$ cat config.mk
export PLATFORM = asap7
export DESIGN_NAME = mult_unit
export DESIGN_NICKNAME = d
export VERILOG_FILES = /design/src/rtl/mult_unit.sv
export SDC_FILE = /design/constraint.sdc
export NUM_CORES = 1
export LEC_CHECK = 0
export ABC_AREA = 1
export BUFFER_PORTS_ARGS = -buffer_cell BUFx2_ASAP7_75t_R
export CAP_MARGIN = 20
export CELL_PAD_IN_SITES_DETAIL_PLACEMENT = 0
export CELL_PAD_IN_SITES_GLOBAL_PLACEMENT = 1
export CORE_MARGIN = 1
export CORE_UTILIZATION = 35
export CORNER = BC
export CTS_CLUSTER_DIAMETER = 8
export DETAILED_ROUTE_END_ITERATION = 7
export PLACE_DENSITY_LB_ADDON = 0.15
export SLEW_MARGIN = 0
export SYNTH_ARGS = -nofsm -noshare
export SYNTH_HDL_FRONTEND = slang
export SYNTH_SLANG_ARGS = --single-unit
$ cat constraint.sdc
# times in ps, capacitances in fF
create_clock -name clk -period 770 [get_ports clk]
set_input_delay 154 -clock clk [delete_from_list [all_inputs] [get_ports clk]]
set_output_delay 154 -clock clk [all_outputs]
set_load 0.5 [all_outputs]
$ cat src/rtl/mult_unit.sv
// Iterative shift-add HI/LO multiplier: one add/shift step per cycle over WIDTH cycles,
// then a sign-correct/commit cycle. hi/lo change only on commit.
module mult_unit #(
    parameter int WIDTH = 32,
    parameter int CNT_W = 5
) (
    input  logic             clk,
    input  logic             rst,
    input  logic             start_mult,
    input  logic             mult_sign,
    input  logic [WIDTH-1:0] op_a,
    input  logic [WIDTH-1:0] op_b,
    output logic [WIDTH-1:0] hi,
    output logic [WIDTH-1:0] lo,
    output logic             busy,
    output logic             done
);

    typedef enum logic [1:0] {IDLE, RUN, FINISH} state_t;

    typedef struct packed {
        logic             neg;
        logic [WIDTH-1:0] mag_a;
        logic [WIDTH-1:0] mag_b;
    } req_t;

    state_t             state;
    logic [CNT_W-1:0]   cnt;
    logic [WIDTH-1:0]   mcand;
    logic               neg;
    // Upper half: partial product; lower half: multiplier bits not yet consumed.
    logic [2*WIDTH-1:0] acc;

    req_t               req;
    logic [WIDTH:0]     sum;
    logic [2*WIDTH-1:0] acc_step;
    logic [2*WIDTH-1:0] product;

    always_comb begin
        req.neg   = mult_sign & (op_a[WIDTH-1] ^ op_b[WIDTH-1]);
        req.mag_a = (mult_sign && op_a[WIDTH-1]) ? -op_a : op_a;
        req.mag_b = (mult_sign && op_b[WIDTH-1]) ? -op_b : op_b;
    end

    // Carry out of the add lands in the MSB after the shift, so no bit is lost.
    always_comb begin
        sum      = {1'b0, acc[2*WIDTH-1:WIDTH]} + (acc[0] ? {1'b0, mcand} : '0);
        acc_step = {sum, acc[WIDTH-1:1]};
        product  = neg ? -acc : acc;
    end

    assign busy = (state != IDLE);

    always_ff @(posedge clk or posedge rst) begin
        if (rst) begin
            state <= IDLE;
            cnt   <= '0;
            mcand <= '0;
            neg   <= 1'b0;
            acc   <= '0;
            hi    <= '0;
            lo    <= '0;
            done  <= 1'b0;
        end else begin
            done <= 1'b0;
            case (state)
                IDLE: begin
                    if (start_mult) begin
                        mcand <= req.mag_a;
                        neg   <= req.neg;
                        acc   <= {{WIDTH{1'b0}}, req.mag_b};
                        cnt   <= '0;
                        state <= RUN;
                    end
                end
                RUN: begin
                    acc <= acc_step;
                    cnt <= cnt + 1'b1;
                    if (cnt == CNT_W'(WIDTH - 1))
                        state <= FINISH;
                end
                FINISH: begin
                    hi    <= product[2*WIDTH-1:WIDTH];
                    lo    <= product[WIDTH-1:0];
                    done  <= 1'b1;
                    state <= IDLE;
                end
                default: state <= IDLE;
            endcase
        end
    end

endmodule

==> flow_summary.ini, run 1 <==
[run_status]
outcome = complete, no violations

[layout]
layout.nets = 2040
post_route_cells_drive_above_1_share = 0.2465
final-instance-count-excl-fill = 2164
mostFrequentLayoutCells = INVx1 (251), NOR2x1 (202), DFFASRHQNx1 (169), TIEHIx1 (169), AO21x1 (165)
layout.cells.most_common = INVx1
final_util = 0.3968
areaGrowthSynthToFinish_pct = 12.45
num_antenna_cells = 0

[synth]
post_synth.cell_area_avg_um2 = 0.1231
post-synth-top-area-fraction = 0.3068
synth_cells = 1697
yosys-top-cells-area = DFFASRHQNx1 (31%), XOR2x2 (8.8%), NOR2x1 (8.5%)
synth-seq-area-share = 0.3068
ys_types = 41
syn_std_cell_area_um2 = 208.8
ys.flop_type = DFFASRHQNx1
synth_top_cell_by_area = DFFASRHQNx1
synth_warnings = 1
ys_seq_elements = 169
ys_async_sr_fraction = 1.000

[critical_path]
element_type_at_the_critical_path_start = register
path_class = register to register
timing_endpoint_of_the_critical_path = hi[31]
reg2reg_from = acc[0]
timing.rr.end = hi[31]
setup.reg_to_reg.worst_slack_ps = 390
worst_path_largest_cell_delay_ps = 98
worst-r2r-cell-count = 11
critical-path-slowest-cell = DFFASRHQNx1
critical_path.startpoint = acc[0]
cp_cell_instances = NAND2x1 > NOR2x2 > NAND2x1 > NOR2x2 > INVx3 > NOR3x2 > NAND3x1 > NOR2x1 > AOI21x1 > XOR2x2 > OAI21x1
timing.critical_path.fanout_max = 19
critPathArrivalTime_ps = 424
worst_ep_required_time_ps = 814
timing.critical_path.to_type = register

[timing]
setup_viol = 0
tightest_slew_ps = 207.8
upper_clock_frequency_limit_mhz = 2631
final.setup_skew_ps = 16.08
fin_worst_hold_slack_ps = 38.74
setup_tns_final_ps = 0
slew-limit-headroom = 0.3507
grt_setup_unrepaired = no
fin_crit_sh = 0.4936
report.final.slew_viol_count = 0
final_period_minus_worst_setup_slack_ps = 380.1
final_critical_path_setup_slack_ps = 389.9
hold_viol = 0

[pwr]
clkPwrFrac = 0.143
power.sequential.fraction = 0.236
peakVddDrop_uv = 2864
p_leak_nw = 132.2
power.share.combinational = 0.621
cell_pwr_density_nw_per_um2 = 11830
power_switching_share = 0.4486
switching_power_w = 0.001247
internal_power_w = 0.001532

[clock_tree]
cts.clk_slew.worst_paths_ps = 12
cts.hold.buffers_added = 0
cts_made_buffers = 17
cts.sinks = 169
tritoncts = done
cts.repair_timing.setup_buffer_count = 0
max-clock-path-buffers = 2
clock-root-buffer = BUFx8
htree_levels = 4
source_to_sink_clock_delay_at_the_later_pin_of_the_worst_skew_pair_ps = 72
cts_resized = 0

[grt]
grt_max_degree = 64
grt_pass1_vias = 14010
global_route.usage.m3 = 0.2026
globalRoutem4Util = 0.01934
groute.usage.overall = 0.09298
busiest_layer = M2
total_grt_overflow = 0
grt_first_pass_wirelength_um = 7981
groute.layer.m2.usage = 0.2081

[die]
fp.dieArea_um2 = 698.4
num_io_pins = 134
floorplan.initialDensity = 0.3529
placeableCoreArea_um2 = 591.8
chipHeight_um = 26.43
num_rows = 90
die_w_um = 26.43

[detailed_routing]
avgViaCountPerCell = 6.993
ant_nets = 0
routedWlPerCell_um = 2.469
drt_first_pass_iters = 3
drt_iter0_markers = 216
detail_route.wirelength_um = 5342
remaining_drcs = 0
num_vias = 15132

[placement]
placer_congestion = 0.5617
placed_cells = 2132
buffer_ports.inserted = 133
dp_hpwl_um = 4248
preCtsSetupSlack_ps = 385.0

[hold_path]
hold_path_class = register to register
holdPathStages = 1

[flow_run]
maxCapViolations = 0
==> worst min-delay path by stage <==
stage	startpoint	endpoint	slack (ps)
floorplan	lo[31]	lo[31]	37
global placement	lo[31]	lo[31]	38
detailed placement	mcand[18]	mcand[18]	39
CTS	mcand[18]	mcand[18]	39
global route	mcand[18]	mcand[18]	39
finish	mcand[18]	mcand[18]	39
==> layout make-up <==
type,instances,area [um^2]
fill,3170,356.9
multi-input combinational,1213,128.8
sequential,169,64.06
inverter,254,11.18
timing repair buffer,147,10.98
tie,169,7.392
clock buffer,24,6.444
tap,180,5.249
clock inverter,8,0.6998
==> per-stage QoR <==
step                power [W]  instance area (um^2)
floorplan            0.002163                 216.2
global placement     0.002385                 227.7
detailed placement   0.002389                 227.7
CTS                  0.002789                 234.9
global route         0.002887                 234.9
finish               0.002779                 234.9
==> state kept, by name (all words and copies together), names as in the netlist <==
register and flops:
state 2, done 1, hi 32, lo 32
cnt 5, mcand 32, neg 1, acc 64
==> cell usage after synthesis, types with 8 or more instances <==
library cell and instances:
AO32x1 10, OAI22x1 21, NOR3x1 17, AND4x1 17
NAND3x1 19, OAI21x1 129, OR2x2 10, DFFASRHQNx1 169
INVx1 252, BUFx2 56, AND3x1 55, NOR2x1 203
AOI21x1 92, XNOR2x2 14, XOR2x2 115, OA21x2 41
AO21x1 165, AO22x1 8, AND2x2 111, NAND2x1 152
==> cell families after synthesis <==
group | share of synthesized area
adder cells (fa/ha/maj) | 0.002234
buffers and inverters | 0.07645
other | 0.0002094
AO/OA/AOI/OAI | 0.2422
flip-flops | 0.3068
XOR/XNOR | 0.09990
AND/OR/NAND/NOR | 0.2723
==> worst max-delay path: cells and delay by family, from the launching register on <==
family          cells  cell delay [ps]
flops               1               98
xor+xnor            1               27
buf+inv             1               14
simple gates        7              183
compound gates      2               24
==> layer usage <==
| layer | share of wire | up-vias | routed length, um |
|---|---|---|---|
| M1 | - | 5845 | - |
| M2 | 0.40 | 8618 | 2129 |
| M3 | 0.53 | 558 | 2829 |
| M4 | 0.050 | 111 | 268 |
| M5 | 0.022 | 0 | 116 |
| M6 | 0 | 0 | 0 |
| M7 | 0 | - | 0 |
==> power groups by stage <==
| stage | combinational, W | clock (W) | sequential, W |
|---|---|---|---|
| floorplan | 0.00155 | 0 | 0.000612 |
| global placement | 0.00172 | 0 | 0.000662 |
| detailed placement | 0.00173 | 0 | 0.000662 |
| CTS | 0.00173 | 0.000402 | 0.000656 |
| global route | 0.00180 | 0.000417 | 0.000666 |
| finish | 0.00173 | 0.000398 | 0.000655 |
No activity file was read; power rests on OpenSTA's default activity.
==> run 2: changes to the inputs <==
==> constraint.sdc (replaced) <==
# times in ps, capacitances in fF
create_clock -name clk -period 300 [get_ports clk]
set_input_delay 60 -clock clk [delete_from_list [all_inputs] [get_ports clk]]
set_output_delay 60 -clock clk [all_outputs]
set_load 0.5 [all_outputs]
==> flow_summary.ini, run 2 (same netlist as run 1, synthesis figures left out) <==
[run_status]
outcome = complete, no violations

[layout]
mostFrequentLayoutCells = INVx1 (251), NOR2x1 (201), DFFASRHQNx1 (169), TIEHIx1 (169), AO21x1 (165)
post_route_cells_drive_above_1_share = 0.2593
sequential_cell_area_um2 = 64.06
filler_cell_count = 3190
areaGrowthSynthToFinish_pct = 14.00
multi_input_combinational_cell_area_um2 = 128.9
largest-register = acc
largest_register_ffs = 64
postLayoutCellArea_um2 = 238.1
layout.cells.most_common = INVx1
layout.nets = 2074
num_antenna_cells = 0

[timing]
hold_viol = 0
upper_clock_frequency_limit_mhz = 3407
slew-limit-headroom = 0.5098
final_critical_path_setup_slack_ps = 6.449
setup_tns_final_ps = 0
report.final.slew_viol_count = 0
setup_viol = 0
grt_setup_unrepaired = no
final.setup_skew_ps = 7.891
final_period_minus_worst_setup_slack_ps = 293.6
tightest_slew_ps = 156.8
fin_crit_sh = 0.9785

[critical_path]
path_class = register to register
dominant_delay_contributor_by_cell_family_on_the_critical_path = simple AND/OR/NAND/NOR gates
setup.reg_to_reg.worst_slack_ps = 6
timing.rr.end = acc[59]
cell_seen_most_often_among_critical_path_stages = OAI21x1
worst-r2r-cell-count = 12
worst_ep_required_time_ps = 346
timing.critical_path.fanout_max = 11
reg2reg_from = acc[0]
critical-path-slowest-cell = DFFASRHQNx1
critPathArrivalTime_ps = 339
element_type_at_the_critical_path_start = register
cp_cell_instances = BUFx6f > NOR2x1 > AND2x2 > FAx1 > NOR2x2 > OAI21x1 > NOR2x2 > OAI21x1 > NOR2x2 > OAI21x1 > NAND2x1 > OAI21x1
cp_num_buf_inv = 1
timing.critical_path.to_type = register
worst_path_largest_cell_delay_ps = 42

[die]
num_rows = 90
floorplan.initialDensity = 0.3529
placeableCoreArea_um2 = 591.8
fp.dieArea_um2 = 698.4
num_io_pins = 134
die_w_um = 26.43
chipHeight_um = 26.43

[clock_tree]
cts.sinks = 169
source_to_sink_clock_delay_at_the_later_pin_of_the_worst_skew_pair_ps = 64
tritoncts = done
cts.hold.buffers_added = 0
max-clock-path-buffers = 2
cts.clk_slew.worst_paths_ps = 10
cts_made_buffers = 17
htree_levels = 4
clock-root-buffer = BUFx8

[grt]
grt_first_pass_wirelength_um = 8051
groute.usage.overall = 0.09375
grt_pass1_vias = 14247
total_grt_overflow = 0
grt_max_degree = 59

[placement]
placer_congestion = 0.5672
preCtsSetupSlack_ps = 14.69
dp_hpwl_um = 4347
placedInstanceArea_um2 = 231.3
buffer_ports.inserted = 133

[detailed_routing]
remaining_drcs = 0
detail_route.wirelength_um = 5359
ant_nets = 0
avgViaCountPerCell = 6.898
num_vias = 15156
routedWlPerCell_um = 2.439
drt_first_pass_iters = 4
drt_iter0_markers = 232

[hold_path]
hold_path_class = primary input to register
timing.hold.worst.start = op_a[0]
timing.hold.worst_endpoint = mcand[0]
holdPathStages = 2

[pwr]
p_leak_nw = 135.3
cell_pwr_density_nw_per_um2 = 30030
peakVddDrop_uv = 7732

[flow_run]
maxCapViolations = 0
run 2: worst max-delay path by stage:
stage                     startpoint  endpoint  slack (ps)  cells past startpoint
final                         acc[0]   acc[59]           6                     12
after global routing          acc[0]   acc[59]         0.8                     12
after CTS                     acc[0]   acc[44]          12                     13
after detailed placement      acc[0]   acc[44]          15                     13
after global placement        acc[0]   acc[44]          18                     13
after floorplan               acc[0]   acc[59]          15                     13
run 2: per-layer routing:
layer,share of wire,wire length [um],track usage,vias up
M7,0,0,0,-
M6,0,0,0,0
M5,0.022,116,0.01909,0
M4,0.050,266,0.02132,114
M3,0.53,2854,0.2056,544
M2,0.40,2121,0.2071,8586
M1,-,-,-,5912
run 2: where the power goes:
part	total (W)	switching [W]	leakage (nW)	internal, W
Combinational	0.00455	0.00242	110	0.00213
Sequential	0.00163	0.000400	19.2	0.00123
Clock	0.000971	0.000373	6.49	0.000598
run 2: layout make-up:
type | count | area share
well taps | 180 | 0.02205
inverters | 254 | 0.04697
tie cells | 169 | 0.03105
repair buffers | 181 | 0.06105
clock inverters | 5 | 0.001837
clock buffers | 26 | 0.02658
multi-input cells | 1213 | 0.5414
flip-flops and latches | 169 | 0.2691
run 2: per-stage QoR:
step           instances    util  total power, W  hold WS, ps
2_1_floorplan       1865       -        0.005546        36.89
3_3_place_gp        2166  0.3908        0.006204        38.81
3_5_place_dp        2166  0.3908        0.006208        38.85
4_1_cts             2197  0.4022        0.007192        8.003
5_1_grt             2197  0.4023        0.007435        9.498
6_report            2197  0.4023        0.007150        12.68
run 2: worst reg2reg max path, stage delays in order, from the launching register on:
cell and delay (ps):
DFFASRHQNx1 42, BUFx6f 16, NOR2x1 35, AND2x2 24, FAx1 31, NOR2x2 17, OAI21x1 22, NOR2x2 19
OAI21x1 25, NOR2x2 16, OAI21x1 11, NAND2x1 8, OAI21x1 11
run 2: repair_timing:
action                                  in CTS  in global routing
setup buffers                                0                  0
endpoints found under the setup margin       0                  4
gates resized for setup                      0                  1
==> run 3: changes to the inputs <==
--- a/config.mk
+++ b/config.mk
@@ -6,8 +6,7 @@
 export NUM_CORES = 1
 export LEC_CHECK = 0
 export ABC_AREA = 1
-export BUFFER_PORTS_ARGS = -buffer_cell BUFx2_ASAP7_75t_R
-export CAP_MARGIN = 20
+export CAP_MARGIN = 30
 export CELL_PAD_IN_SITES_DETAIL_PLACEMENT = 0
 export CELL_PAD_IN_SITES_GLOBAL_PLACEMENT = 1
 export CORE_MARGIN = 1
@@ -15,6 +14,7 @@
 export CORNER = BC
 export CTS_CLUSTER_DIAMETER = 8
 export DETAILED_ROUTE_END_ITERATION = 7
+export DONT_BUFFER_PORTS = 1
 export PLACE_DENSITY_LB_ADDON = 0.15
 export SLEW_MARGIN = 0
 export SYNTH_ARGS = -nofsm -noshare
==> flow_summary.ini, run 3 (same netlist as run 1, synthesis figures left out) <==
[clock_tree]
max-clock-path-buffers = 2
htree_levels = 4
tritoncts = done
source_to_sink_clock_delay_at_the_later_pin_of_the_worst_skew_pair_ps = 66
cts_made_buffers = 17
clock-root-buffer = BUFx8
cts.sinks = 169
cts.clk_slew.worst_paths_ps = 11

[timing]
setup_tns_final_ps = 0
report.final.slew_viol_count = 0
grt_setup_unrepaired = yes
final.setup_skew_ps = 8.501
fin_worst_hold_slack_ps = 3.501
setup_viol = 0
final_critical_path_setup_slack_ps = 6.775
slew-limit-headroom = 0.5594
upper_clock_frequency_limit_mhz = 3410
fin_crit_sh = 0.9774
final_period_minus_worst_setup_slack_ps = 293.2
tightest_slew_ps = 141.0
hold_viol = 0

[placement]
buffer_ports.inserted = 0
preCtsSetupSlack_ps = 11.71
placer_congestion = 0.5646
dp_hpwl_um = 4361
placed_cells = 2031

[die]
fp.dieArea_um2 = 698.4
floorplan.initialDensity = 0.3529
placeableCoreArea_um2 = 591.8
die_w_um = 26.43
num_io_pins = 134
chipHeight_um = 26.43
num_rows = 90

[detailed_routing]
num_vias = 14808
detailroute.wirelength.m3_um = 2850
m2_wl_um = 2105
remaining_drcs = 0
drt_first_pass_iters = 4
routedWlPerCell_um = 2.600
m4_length_um = 280
avgViaCountPerCell = 7.119
ant_nets = 0
detail_route.wirelength_um = 5407
drt_iter0_markers = 194

[pwr]
p_leak_nw = 129.5
cell_pwr_density_nw_per_um2 = 31170
peakVddDrop_uv = 8172
design_power_total_w = 0.007211

[layout]
post_route_cells_drive_above_1_share = 0.2147
layout.cells.most_common = INVx1
filler_cell_count = 3098
areaGrowthSynthToFinish_pct = 10.77
final-instance-count-excl-fill = 2080
largest-register = acc
mostFrequentLayoutCells = INVx1 (251), NOR2x1 (200), DFFASRHQNx1 (169), TIEHIx1 (169), AO21x1 (165)
num_antenna_cells = 0
largest_register_ffs = 64
layout.nets = 1956

[critical_path]
timing.critical_path.fanout_max = 14
path_class = register to register
critPathArrivalTime_ps = 336
setup.reg_to_reg.worst_slack_ps = 7
worst_ep_required_time_ps = 343
timing.critical_path.to_type = register
element_type_at_the_critical_path_start = register

[run_status]
outcome = complete, no violations

[grt]
grt_pass1_vias = 13652
groute.usage.overall = 0.09400
grt_max_degree = 50
grt_first_pass_wirelength_um = 8011
total_grt_overflow = 0

[hold_path]
hold_path_class = primary input to register

[flow_run]
maxCapViolations = 0
==> run 3: changes by cell type in the layout (fill, tap and decap cells not counted), moves of 2 or more <==
| cell | before | now |
|---|---|---|
| BUFx3 | 37 | 41 |
| CKINVDCx6p67 | 0 | 2 |
| BUFx6f | 11 | 8 |
| CKINVDCx5p33 | 0 | 2 |
| BUFx12f | 0 | 2 |
| BUFx2 | 139 | 10 |
==> run 3: worst paths after layout <==
check | from | end | cells past startpoint
worst max register to register | acc[0] | acc[47] | 12
max in group asynchronous | rst | mcand[12] | 3
worst min-delay path | op_b[23] | acc[23] | 2
worst min register to register | lo[31] | lo[31] | 1
min in group asynchronous | rst | lo[6] | 2
worst max-delay path | acc[0] | acc[47] | 12
==> run 3: layer usage <==
| metal | vias up | GRT usage | share of wire |
|---|---|---|---|
| M7 | - | 0 | 0 |
| M6 | 0 | 0 | 0 |
| M5 | 2 | 0.02498 | 0.032 |
| M4 | 129 | 0.02110 | 0.052 |
| M3 | 562 | 0.2046 | 0.53 |
| M2 | 8438 | 0.2045 | 0.39 |
| M1 | 5677 | - | - |
==> run 3: metrics by stage <==
stage	util	area [um^2]
2_1_floorplan	-	216.2
3_3_place_gp	0.3739	221.3
3_5_place_dp	0.3739	221.3
4_1_cts	0.3883	229.8
5_1_grt	0.3909	231.3
6_report	0.3909	231.3
==> run 3: worst max-delay path, cell delays in order (launching register included) <==
cell	delay, ps
DFFASRHQNx1	42
BUFx6f	20
BUFx4f	28
NOR2x1	12
XOR2x2	32
AND2x2	20
AND2x2	16
INVx1	9
NOR2x1	10
OAI21x1	14
NAND2x1	12
XNOR2x2	28
OAI22x1	9
==> run 3: cell type report <==
cell class | instances | area (um^2) | share of cell area
multi-input cells | 1213 | 129.0 | 0.5577
flip-flops and latches | 169 | 64.06 | 0.2769
inverters | 254 | 11.18 | 0.04834
tie cells | 169 | 7.392 | 0.03195
repair buffers | 63 | 6.444 | 0.02786
clock buffers | 20 | 5.949 | 0.02571
well taps | 180 | 5.249 | 0.02269
clock inverters | 12 | 2.041 | 0.008823
==> run 3: timing repair <==
action                                  4_1_cts  5_1_grt
endpoints found under the hold margin        29        3
endpoints found under the setup margin        0        7
hold buffers                                  7        3
setup buffers                                 0        5
gates resized for setup                       0        8
==> run 3: power breakdown <==
| group | switching (W) | internal, W |
|---|---|---|
| Clock | 0.000420 | 0.000600 |
| Combinational | 0.00243 | 0.00214 |
| Sequential | 0.000393 | 0.00123 |
| Total | 0.00324 | 0.00397 |
